==> src/rtl/pll_wb_pkg.sv <==
// pll_wb_pkg: shared types, widths and EHXPLLJ register map for the PLL Wishbone reconfiguration path
package pll_wb_pkg;
  localparam int PLL_ADDR_W = 5;
  localparam int PLL_DATA_W = 8;
  localparam logic [PLL_DATA_W-1:0] FULL_MASK = 8'hFF;
  typedef enum logic [2:0] {IDLE, RD_STB, GAP, WR_STB, RESP} state_t;
  localparam logic [PLL_ADDR_W-1:0] REG_CLKI_DIV  = 5'h00;
  localparam logic [PLL_ADDR_W-1:0] REG_CLKFB_DIV = 5'h01;
  localparam logic [PLL_ADDR_W-1:0] REG_CLKOP_DIV = 5'h02;
  localparam logic [PLL_ADDR_W-1:0] REG_CLKOK_DIV = 5'h03;
  localparam logic [PLL_ADDR_W-1:0] REG_PHASE     = 5'h04;
  localparam logic [PLL_ADDR_W-1:0] REG_DUTY      = 5'h05;
  localparam logic [PLL_ADDR_W-1:0] REG_CTRL      = 5'h08;
  localparam logic [PLL_ADDR_W-1:0] REG_STATUS    = 5'h09;
  function automatic logic [PLL_DATA_W-1:0] rmw_merge(input logic [PLL_DATA_W-1:0] cur, data, mask);
    return (cur & ~mask) | (data & mask);
  endfunction
endpackage

==> src/rtl/pll_wb_ack_timer.sv <==
// pll_wb_ack_timer: loadable down-counter shared by the ack timeout and the inter-cycle gap
module pll_wb_ack_timer (
  input  logic       clk,
  input  logic       rst_n,
  input  logic       clr,
  input  logic       load,
  input  logic [7:0] load_val,
  input  logic       en,
  output logic       expired
);
  logic [7:0] cnt;
  always_ff @(posedge clk)
    if (!rst_n) cnt <= '0;
    else if (load) cnt <= load_val;
    else if (clr) cnt <= '0;
    else if (en && cnt != '0) cnt <= cnt - 8'd1;
  assign expired = cnt == '0;
endmodule

==> src/rtl/pll_wb_reconfig.sv <==
// pll_wb_reconfig: turns single read/write/masked-write requests into EHXPLLJ Wishbone config cycles
module pll_wb_reconfig
  import pll_wb_pkg::*;
#(
  parameter int ACK_TIMEOUT = 16,
  parameter int GAP_CYCLES  = 1
) (
  input  logic                  PLLCLK,
  input  logic                  PLLRST_N,
  input  logic                  REQ_VALID,
  output logic                  REQ_READY,
  input  logic                  REQ_WE,
  input  logic [PLL_ADDR_W-1:0] REQ_ADDR,
  input  logic [PLL_DATA_W-1:0] REQ_DATA,
  input  logic [PLL_DATA_W-1:0] REQ_MASK,
  output logic                  RSP_VALID,
  output logic [PLL_DATA_W-1:0] RSP_DATA,
  output logic                  RSP_ERR,
  output logic                  BUSY,
  output logic                  PLLSTB,
  output logic                  PLLWE,
  output logic [PLL_ADDR_W-1:0] PLLADDR,
  output logic [PLL_DATA_W-1:0] PLLDATI,
  input  logic [PLL_DATA_W-1:0] PLLDATO,
  input  logic                  PLLACK
);
  state_t state, nxt;
  logic we_q, rmw_gap, rmw_gap_n, acc, in_stb, rd_ack, wr_ack, tmo, expired, load;
  logic [7:0] load_val;
  logic [PLL_DATA_W-1:0] data_q, mask_q, cap, cap_n, rsp_data_n, dati_n;
  logic [PLL_ADDR_W-1:0] addr_n;
  assign acc    = REQ_VALID && REQ_READY;
  assign in_stb = state == RD_STB || state == WR_STB;
  assign rd_ack = state == RD_STB && PLLACK;
  assign wr_ack = state == WR_STB && PLLACK;
  // an ack sampled on the last allowed strobe cycle beats the timeout
  assign tmo    = in_stb && !PLLACK && expired;
  pll_wb_ack_timer u_timer (
    .clk      (PLLCLK),
    .rst_n    (PLLRST_N),
    .clr      (state == IDLE),
    .load     (load),
    .load_val (load_val),
    .en       (1'b1),
    .expired  (expired)
  );
  always_ff @(posedge PLLCLK)
    if (!PLLRST_N) begin
      state     <= IDLE;
      REQ_READY <= 1'b0;
      BUSY      <= 1'b0;
      PLLSTB    <= 1'b0;
      PLLWE     <= 1'b0;
      RSP_VALID <= 1'b0;
      RSP_ERR   <= 1'b0;
      RSP_DATA  <= '0;
      PLLADDR   <= '0;
      PLLDATI   <= '0;
      cap       <= '0;
      rmw_gap   <= 1'b0;
      we_q      <= 1'b0;
      data_q    <= '0;
      mask_q    <= '0;
    end else begin
      state     <= nxt;
      REQ_READY <= nxt == IDLE;
      BUSY      <= nxt != IDLE;
      PLLSTB    <= nxt == RD_STB || nxt == WR_STB;
      PLLWE     <= nxt == WR_STB;
      RSP_VALID <= nxt == RESP;
      RSP_ERR   <= nxt == RESP && tmo;
      RSP_DATA  <= rsp_data_n;
      PLLADDR   <= addr_n;
      PLLDATI   <= dati_n;
      cap       <= cap_n;
      rmw_gap   <= rmw_gap_n;
      if (acc) begin
        we_q   <= REQ_WE;
        data_q <= REQ_DATA;
        mask_q <= REQ_MASK;
      end
    end
  always_comb begin
    nxt = state;
    case (state)
      IDLE:    nxt = acc ? ((REQ_WE && REQ_MASK == FULL_MASK) ? WR_STB : RD_STB) : IDLE;
      RD_STB:  nxt = PLLACK ? (we_q ? GAP : RESP) : expired ? RESP : RD_STB;
      GAP:     nxt = expired ? (rmw_gap ? WR_STB : IDLE) : GAP;
      WR_STB:  nxt = (PLLACK || expired) ? RESP : WR_STB;
      RESP:    nxt = GAP;
      default: nxt = IDLE;
    endcase
  end
  always_comb begin
    cap_n      = rd_ack ? PLLDATO : cap;
    rsp_data_n = (rd_ack && !we_q) ? PLLDATO : wr_ack ? PLLDATI : tmo ? cap : RSP_DATA;
    // the merged value is staged on PLLDATI during the gap, while the strobe is low
    dati_n     = acc ? REQ_DATA : (rd_ack && we_q) ? rmw_merge(PLLDATO, data_q, mask_q) : PLLDATI;
    addr_n     = acc ? REQ_ADDR : PLLADDR;
    rmw_gap_n  = state == RD_STB ? 1'b1 : state == GAP ? rmw_gap : 1'b0;
    load       = nxt != state;
    load_val   = nxt == GAP ? 8'(GAP_CYCLES - 1) : 8'(ACK_TIMEOUT - 1);
  end
endmodule

==> config.mk <==
export PLATFORM = ihp-sg13g2
export DESIGN_NAME = pll_wb_reconfig
export DESIGN_NICKNAME = d
export VERILOG_FILES = /design/src/rtl/pll_wb_pkg.sv /design/src/rtl/pll_wb_ack_timer.sv /design/src/rtl/pll_wb_reconfig.sv
export SDC_FILE = /design/constraint.sdc
export NUM_CORES = 1
export LEC_CHECK = 0
export BUFFER_PORTS_ARGS = -buffer_cell sg13g2_buf_2
export CAP_MARGIN = 40
export CORE_MARGIN = 20
export CORE_UTILIZATION = 61
export DETAILED_ROUTE_END_ITERATION = 8
export PLACE_DENSITY = 0.95
export SYNTH_ARGS = -nofsm -noshare
export SYNTH_HDL_FRONTEND = slang
export SYNTH_HIERARCHICAL = 1
export SYNTH_SLANG_ARGS = --single-unit
==> constraint.sdc <==
create_clock -name PLLCLK -period 3.5 [get_ports PLLCLK]
set_input_delay 0.7 -clock PLLCLK [delete_from_list [all_inputs] [get_ports PLLCLK]]
set_output_delay 0.7 -clock PLLCLK [all_outputs]
set_load 0.02 [all_outputs]
==> run metrics, run 1 <==
Metal2 Usage GRT=24.3%; CTS clk-pin slew, worst paths=roughly 0.030 ns; GR Util Metal4=0.529%; I/O pins=61; Antenna Nets Post-Route=0; share of cells above drive strength 1=19.1%; gr busiest metal=Metal2; max-fanout violation count=1; Final min period=1.80 ns; DIE WIDTH=139 um; share of the synthesized area in the top cell type=50.7%; Setup WS pre-CTS=1.54 ns; Post-CTS Setup Bufs=0; FP Rows=25; Post-synth top flop=dfrbpq_1; power density over the cells=~260 nW/um^2; kind of end point of the critical path=flip-flop; Mapped Area=5990 sq um; Synth Register Bits=62; GR Overflow Total=0; Clock Sinks=62; # fillers=385; DRC viols=0; CTS root buf=buf_4; # hold bufs at CTS=0; routing usage on Metal3=14.2%; final worst slack=around 1.7 ns; WL/cell=24.4 um; largest net degree at the start of global routing=17; reg2reg setup slack=1.74 ns; status=finished with violations; violated checks=max-fanout violations; vias=3121; r2r worst-path depth=7; final setup vio count=0; Tot GR Track Use=9.43%; syn_area_per_cell=between 15 and 20 sq um; Max rail drop VDD=0.00248 V; antenna fix cells=0; clock latency on the worst-skew pair=0.33 ns; Synth area leader=dfrbpq_1; hold path depth=2; worst endpoint data arrival time=2.01 ns; Inserted Clock Buffers=17; r2r endpoint=RSP_DATA[0]; Slew HR=82.9%; Area Growth Syn to Fin=24.3%; Worst Skew=~0.0050 ns; core area=between 9000 and 10000 sq um; RePlAce Congestion=about 0.55; die area=19400 sq um; H-tree depth=4; Crit Reg-Reg Startpoint=state[0]; Critical Path Fanout Max=8; CP Data Required Time=roughly 3.7 ns; Yosys Warn Count=4; CTS tree=built; Starting Density=64.1%; DRT Pass-1 Iters=5; Final period util=51.4%; Leak=164 nW; HP Class=flip-flop to flip-flop; initial antenna violation count=0; Cells after DPL=just over 500; unrepaired setup endpoints after global routing=no; sequential fraction of the synthesis area=50.7%; global-route wire length before repair=a little over 20000 um; Iteration-0 DRC Markers=222; Slew Viols, Final=0; fin cells=530; DP Wirelength=9670 um; CTS Buffer Depth=2; vias in the first global route=3143; Post-layout nets=564; Tapcell Cnt=0; fmax=approximately 560 MHz; hold worst-path end=PLLADDR[1]; Post-Synthesis Cells=375; Setup CP Type=primary input to flip-flop; Startpoint Class=primary input; Final Hold Viols=0; worst slew pin tran=0.430 ns; # Max-Cap Violations=0; DR vias/cell=slightly below 6; Post-Route Setup TNS=0 ns; die extent in y=139 um; IO buf count=60; Post-CTS Resized=0; Min-Delay Startpoint=PLLADDR[1]; top post-synthesis cells by area=dfrbpq_1 (51%), nand2_1 (7.3%), a21oi_1 (5.9%); final WL=approximately 13000 um; Unique masters post-synth=32
==> metrics by stage <==
| step | cell area, sq um | hold slack, ns | total power, mW | utilization (%) |
|---|---|---|---|---|
| 6_report | 7450 | 0.303 | 1.91 | 79.7 |
| 5_1_grt | 7450 | 0.328 | 1.97 | 79.7 |
| 4_1_cts | 7450 | 0.304 | 1.90 | 79.7 |
| 3_5_place_dp | 7050 | 0.295 | 1.36 | 75.4 |
| 3_3_place_gp | 7050 | 0.287 | 1.34 | 75.4 |
| 2_1_floorplan | 6510 | 0.283 | 1.28 | - |
==> state kept, by name, indices dropped and copies added (netlist names) <==
| name | count |
|---|---|
| RSP_VALID | 1 |
| mask_q | 8 |
| PLLADDR | 5 |
| we_q | 1 |
| state | 2 |
| REQ_READY | 1 |
| rmw_gap | 1 |
| PLLWE | 1 |
| RSP_DATA | 8 |
| data_q | 8 |
| RSP_ERR | 1 |
| BUSY | 1 |
| PLLDATI | 8 |
| cap | 8 |
| u_timer/cnt | 8 |
==> worst max-delay path by stage <==
stage,cells past startpoint,start,endpoint,slack [ns]
final,7,PLLACK,RSP_DATA[0],1.70
after floorplan,10,PLLACK,u_timer/cnt[4],1.65
after global routing,7,state[0],RSP_DATA[0],1.63
after detailed placement,7,PLLACK,RSP_DATA[0],1.54
after global placement,7,PLLACK,RSP_DATA[5],1.61
after CTS,7,PLLACK,RSP_DATA[0],1.76
==> cell usage after synthesis (4+ instances only) <==
| library cell | count |
|---|---|
| nor2b_1 | 4 |
| dfrbpq_1 | 62 |
| nand3_1 | 22 |
| a21oi_1 | 39 |
| nor3_1 | 4 |
| and2_1 | 12 |
| buf_1 | 14 |
| nand2_1 | 60 |
| nor2_1 | 18 |
| nand4_1 | 6 |
| inv_1 | 21 |
| nor2_2 | 11 |
| a21oi_2 | 8 |
| mux2_1 | 17 |
| nand2b_1 | 8 |
| a21o_1 | 9 |
| a22oi_1 | 6 |
| o21ai_1 | 32 |
==> per-layer routing <==
| layer | vias to the layer above | part of all wire [%] | routed length, um |
|---|---|---|---|
| Metal5 | - | 0.18 | 23 |
| Metal4 | 2 | 5.8 | 750 |
| Metal3 | 126 | 43 | 5500 |
| Metal2 | 1430 | 51 | 6650 |
| Metal1 | 1563 | - | - |
==> where the power goes <==
part	switching [mW]	internal (mW)	total, mW
clock network	0.192	0.345	0.537
registers	0.0362	1.04	1.07
logic	0.182	0.113	0.295
total	0.410	1.50	1.91
==> layout make-up <==
type                    count  area, sq um  share of cell area [%]
flip-flops and latches     62         3040                    40.8
multi-input cells         270         2640                    35.4
repair buffers             84          719                    9.65
tie cells                  74          537                    7.21
clock buffers              17          392                    5.26
inverters                  21          114                    1.53
clock inverters             2         10.9                   0.146
==> cells by family (layout without fill, tap and decap cells) <==
kind of cell    count (synthesis)  count (layout)  share of synthesized area [%]
flops                          62              62                           50.7
other cells                     3              74                          0.363
simple gates                  157             157                           22.7
mux                            17              17                           5.15
compound gates                 96              96                           16.2
buf+inv                        40             124                           4.94
==> worst max-delay path, cell delays in order <==
cell      delay [ns]
buf_2           0.08
nand3b_1        0.22
buf_1           0.22
nor2_2          0.10
nand3_1         0.33
o21ai_1         0.23
a21o_1          0.12
==> cell usage in the layout, fill, tap and decap left out <==
cell,instances
and3_1,1
a221oi_1,2
nor2b_1,4
tielo,4
nor2_1,18
nand2_1,60
nand2b_1,8
buf_4,1
a21oi_2,8
nor4_2,1
a21o_1,9
nor2b_2,1
buf_8,16
inv_1,23
mux2_1,17
nor4_1,2
a21oi_1,39
o21ai_1,32
buf_2,60
buf_1,24
tiehi,70
a22oi_1,6
and2_1,12
or2_2,1
nor3_2,2
nand3_1,22
nor3_1,4
or2_1,2
nand4_1,6
nand3b_1,2
nor2_2,11
dfrbpq_1,62
(Power assumes the default switching activity.)
==> inputs of run 2 (changes only) <==
--- a/config.mk
+++ b/config.mk
@@ -8,9 +8,9 @@
 export BUFFER_PORTS_ARGS = -buffer_cell sg13g2_buf_2
 export CAP_MARGIN = 40
 export CORE_MARGIN = 20
-export CORE_UTILIZATION = 61
+export CORE_UTILIZATION = 51
 export DETAILED_ROUTE_END_ITERATION = 8
-export PLACE_DENSITY = 0.95
+export PLACE_DENSITY = 0.9
 export SYNTH_ARGS = -nofsm -noshare
 export SYNTH_HDL_FRONTEND = slang
 export SYNTH_HIERARCHICAL = 1
==> constraint.sdc (replaced) <==
create_clock -name PLLCLK -period 1.5 [get_ports PLLCLK]
set_input_delay 0.3 -clock PLLCLK [delete_from_list [all_inputs] [get_ports PLLCLK]]
set_output_delay 0.3 -clock PLLCLK [all_outputs]
set_load 0.02 [all_outputs]
==> run 2 against run 1 <==
  * The run ends with max-fanout violations, negative setup slack unresolved
  * Sequential power rose by 130%
  * Wire length grew 3.9%
  * Critical path depth rose by 3
  * Design area grew 3.3%
  * Die area up 14%
  * Non-clock buffer count rose by 26
  * Clock power up 130%
  * Critical endpoint is now u_timer/cnt[5]
==> run metrics, run 2 (synthesis results as in run 1) <==
Slew Viols, Final=0; Metal4 wire length=about 870 um; kind of end point of the critical path=flip-flop; Setup CP Type=flip-flop to flip-flop; power density over the cells=590 nW/um^2; CTS Buffer Depth=2; routed wl Metal3=5900 um; Core Util, Final=69.8%; Cells after DPL=527; CP Data Required Time=~1.7 ns; Final period util=101%; Worst Skew=~0.0039 ns; antenna fix cells=0; CTS clk-pin slew, worst paths=0.03 ns; FP Rows=27; Clock Sinks=62; violated checks=max-fanout violations, negative setup slack; share of cells above drive strength 1=between 20% and 30%; DIE WIDTH=148 um; DRC viols=0; Clock Power Share=27.7%; Antenna Nets Post-Route=0; die extent in y=148 um; CTS tree=built; final instance area=7700 sq um; Tot Pwr=4.54 mW; Area Growth Syn to Fin=28.4%; Final Hold Viols=0; most frequent cells in the layout=tiehi (70), buf_2 (66), nand2_1 (59); DP Area=7180 sq um; vias=about 3200; Tot GR Track Use=8.51%; NetSw=0.987 mW; Starting Density=54.4%; CTS root buf=buf_4; Slew HR=87.2%; # Max-Cap Violations=0; final worst slack=-0.0106 ns; Iteration-0 DRC Markers=248; core area=approximately 11000 sq um; WL/cell=24.2 um; Final min period=1.51 ns; Tapcell Cnt=0; IO buf count=60; Setup WS pre-CTS=-0.0992 ns; Int Power=about 3.6 mW; unrepaired setup endpoints after global routing=yes; Inserted Clock Buffers=17; die area=22000 sq um; max-fanout violation count=1; Startpoint Class=flip-flop; final WL=13400 um; vias in the first global route=3182; final setup vio count=1; worst slew pin tran=between 0.3 and 0.4 ns; initial antenna violation count=0; Post-layout nets=590; GR Overflow Total=0; # fillers=503; DR vias/cell=between 5 and 6; I/O pins=~60; Reg power frac=54.9%; Sequential cell area=3050 sq um; area of the multi-input gates=roughly 2700 sq um; Leak=255 nW; DRT Metal2 WL=6640 um; DRT Pass-1 Iters=4; HP Class=primary input to flip-flop; fin cells=556; final hold slack=0.137 ns; Critical Path Fanout Max=5; Max rail drop VDD=0.00873 V; Post-Route Setup TNS=-0.0106 ns; largest net degree at the start of global routing=17; RePlAce Congestion=roughly 0.53; DP Wirelength=10300 um; switch share=between 20% and 30%; worst endpoint data arrival time=1.70 ns; Gate power share=17.4%; reg2reg setup slack=-0.01 ns; most common cell after layout, fill and taps aside=tiehi; fmax=662 MHz; global-route wire length before repair=20700 um; status=finished with violations; clock latency on the worst-skew pair=0.33 ns; H-tree depth=4
run 2: path summary, 6_finish.rpt:
check,startpoint,end,cells past startpoint
setup / recovery,u_timer/cnt[4],u_timer/cnt[5],10
hold / removal,REQ_ADDR[1],PLLADDR[1],3
setup reg to reg,u_timer/cnt[4],u_timer/cnt[5],10
hold reg to reg,PLLADDR[1],PLLADDR[1],2
run 2: worst max-delay path, cell delays in order (launching register included):
cell      delay, ns
dfrbpq_2       0.20
nor4_2         0.05
and2_2         0.11
nor2b_1        0.08
o21ai_1        0.17
a22oi_1        0.12
nand2b_1       0.13
nor2_2         0.11
buf_2          0.11
nand4_1        0.15
a22oi_1        0.14
run 2: cell type report:
class                      count  share of cell area [%]
clock buffer                  17                    5.09
inverter                      21                    1.49
sequential                    62                    39.7
tie                           74                    6.98
clock inverter                 2                   0.141
multi-input combinational    270                    34.5
timing repair buffer         110                    12.1
run 2: power by group through the flow:
stage	Combinational, mW	Clock [mW]	Sequential (mW)
floorplan	0.459	0	2.52
global placement	0.674	0	2.50
detailed placement	0.710	0	2.50
CTS	0.731	1.27	2.49
global route	0.868	1.34	2.50
finish	0.790	1.26	2.49
run 2: layer usage:
metal   global-route usage, %  up-vias  part of all wire (%)
Metal4                  0.446        4                   6.4
Metal1                      -     1620                     -
Metal5                      0        -                  0.22
Metal2                   21.2     1432                    49
Metal3                   13.4      155                    44
run 2: repair_timing:
item | CTS | global route
gates resized for setup | 3 | 10
hold buffers | 0 | 0
setup endpoints to repair | 7 | 8
setup buffers | 2 | 8
pin swaps | 1 | 9
==> inputs of run 3 (changes only) <==
--- a/config.mk
+++ b/config.mk
@@ -5,9 +5,9 @@
 export SDC_FILE = /design/constraint.sdc
 export NUM_CORES = 1
 export LEC_CHECK = 0
+export ABC_AREA = 1
 export BUFFER_PORTS_ARGS = -buffer_cell sg13g2_buf_2
 export CAP_MARGIN = 40
-export CORE_MARGIN = 20
 export CORE_UTILIZATION = 51
 export DETAILED_ROUTE_END_ITERATION = 8
 export PLACE_DENSITY = 0.9
==> run 3 against run 2 <==
  * The run still ends with max-fanout violations, negative setup slack unresolved
  * Register-to-register slack lost 0.42 ns
  * Count of clock-buffer cells in the layout grew 13
  * Core utilization grew 2.0 points
  * Clock skew is essentially flat
  * Wire length grew 13%
  * Hold slack gained 0.018 ns
  * Global-route usage grew 0.94 points
  * Sequential power grew 14%
  * Non-clock buffer count grew 40
  * Worst setup slack lost 0.42 ns
  * Sequential share of layout area shrank 2.3 points
==> run metrics, run 3 <==
crit path from=u_timer/cnt[1]; DRT Pass-1 Iters=5; Final Hold Viols=0; WL/cell=23.9 um; Post-Synthesis Cells=405; HP Class=primary input to flip-flop; worst slew pin tran=0.245 ns; Starting Density=52.2%; fin cells=633; most frequent cells in the layout=buf_1 (88), buf_2 (68), tiehi (63); most common cell after layout, fill and taps aside=buf_1; Cells after DPL=about 570; Max rail drop VDD=about 0.0099 V; FP Rows=28; Sequential cell area=3040 sq um; most common cell in the netlist=nand2_1; Iteration-0 DRC Markers=399; global-route wire length before repair=21100 um; final setup vio count=21; Post-synth top flop=dfrbpq_1; core area=around 11000 sq um; DP Area=roughly 7200 sq um; crit-path most repeated cell=buf_1; CP Data Required Time=1.71 ns; Core Util, Final=a little under three quarters; die extent in y=143 um; vias in the first global route=3334; Tapcell Cnt=0; Setup CP Type=flip-flop to flip-flop; Startpoint Class=flip-flop; I/O pins=61; share of the synthesized area in the top cell type=between 50 and 60%; kind of end point of the critical path=flip-flop; initial antenna violation count=0; Leak=roughly 270 nW; Synth Register Bits=between 60 and 70; violated checks=max-fanout violations, negative setup slack; Final period util=129%; Yosys Warn Count=4; CTS Buffer Depth=2; clock latency on the worst-skew pair=0.34 ns; GR Overflow Total=0; Mapped Area=5920 sq um; share of cells above drive strength 1=23.9%; vias=roughly 3600; # hold bufs at CTS=0; Inserted Clock Buffers=17; Slew HR=between 90 and 100%; area of the multi-input gates=2510 sq um; worst endpoint data arrival time=2.14 ns; Area Growth Syn to Fin=37.5%; final WL=roughly 15000 um; unrepaired setup endpoints after global routing=yes; Slew Viols, Final=0; IO buf count=60; slowest CP cell=dfrbpq_2; CTS clk-pin slew, worst paths=0.03 ns; top post-synthesis cells by area=dfrbpq_1 (51%), a21oi_1 (9.0%), nand2_1 (8.1%); status=finished with violations; final instance area=8130 sq um; Post-layout nets=between 600 and 700; DP Wirelength=between 9000 and 10000 um; Tot Pwr=roughly 6.5 mW; # Max-Cap Violations=0; H-tree depth=4; Clock Sinks=between 60 and 70; Crit Reg-Reg Startpoint=u_timer/cnt[1]; DR vias/cell=5.73; Worst Skew=0.00435 ns; Post-synth top cells=nand2_1 (66), dfrbpq_1 (62), a21oi_1 (59); final worst slack=-0.432 ns; max-fanout violation count=1; CTS root buf=buf_4; r2r worst-path depth=20; DIE WIDTH=143 um; power density over the cells=803 nW/um^2; Synth area leader=dfrbpq_1; hold path depth=3; Setup WS pre-CTS=-0.217 ns; Tot GR Track Use=9.45%; RePlAce Congestion=0.553; Antenna Nets Post-Route=0; die area=20400 sq um; antenna fix cells=0; CTS tree=built; Critical Path Fanout Max=3; worst path cell trace=nor2_2 -> nand3_1 -> buf_1 -> buf_1 -> buf_1 -> buf_1 -> buf_1 -> buf_1 -> buf_1 -> buf_1 -> buf_1 -> buf_1 -> buf_1 -> nor2_1 -> nand2_1 -> nand2_1 -> nand3_1 -> nand2_1 -> nor2_2 -> nor2_2; Min-Delay Startpoint=REQ_DATA[4]; sequential fraction of the synthesis area=51.3%; syn_area_per_cell=14.6 sq um; DRC viols=0; Final min period=1.93 ns; fmax=approximately 520 MHz; largest net degree at the start of global routing=17; Slowest Stage Delay on Critical Path=0.19 ns; Unique masters post-synth=25; # fillers=472
==> run 3: cell types whose count changed after synthesis, sizes merged, moves of 12 or more <==
cell and change:
a21oi +12, and2 -12, inv +29, mux2 -17
nand2 +18, nor2b +13
==> run 3: report_power, final <==
group          switching [mW]  internal [mW]
Clock                   0.534          0.904
Combinational            1.29          0.970
Sequential              0.126           2.70
Total                    1.95           4.58
==> run 3: kinds of logic after synthesis <==
logic type | after synthesis | share of synthesized area [%]
AO/OA/AOI/OAI | 110 | 17.3
XOR/XNOR | 4 | 0.981
buffers and inverters | 68 | 7.54
flip-flops | 62 | 51.3
other | 3 | 0.368
AND/OR/NAND/NOR | 158 | 22.5
==> run 3: stage by stage <==
step,hold slack [ns],setup TNS [ns]
detailed placement,0.286,-1.65
global placement,0.274,-1.02
finish,0.154,-3.82
CTS,0.142,-1.14
floorplan,0.269,-2.27
global route,0.131,-5.25
==> run 3: worst max-delay path: cells and delay by family, from the launching register on <==
kind	cells	cell delay, ns
buf+inv	11	0.84
simple gates	9	0.78
flops	1	0.19
==> run 3: layout make-up <==
type,count,area share (%)
clock buffers,30,5.98
tie cells,67,5.98
flip-flops and latches,62,37.4
multi-input cells,272,30.9
repair buffers,150,16.1
clock inverters,2,0.134
inverters,50,3.57
==> run 3: repair_timing <==
action / 4_1_cts / 5_1_grt
endpoints found under the setup margin: 11 / 22
hold endpoints to repair: 0 / 0
setup buffers: 21 / 26
gates resized for setup: 11 / 25
pin swaps: 17 / 17
==> run 3: metal layers <==
metal / vias to the layer above / wire length [um] / share of wire, % / GRT usage [%]
Metal5: - / 73 / 0.48 / 0
Metal1: 1739 / - / - / -
Metal4: 13 / 1760 / 12 / 0.505
Metal2: 1596 / 7780 / 51 / 26.3
Metal3: 280 / 5510 / 36 / 12.6
==> run 3: path summary, 6_finish.rpt <==
| kind | endpoint | slack (ns) |
|---|---|---|
| min | data_q[4] | 0.15 |
| min reg2reg | PLLADDR[1] | 0.29 |
| max reg2reg | u_timer/cnt[6] | -0.43 |
| max | u_timer/cnt[6] | -0.43 |
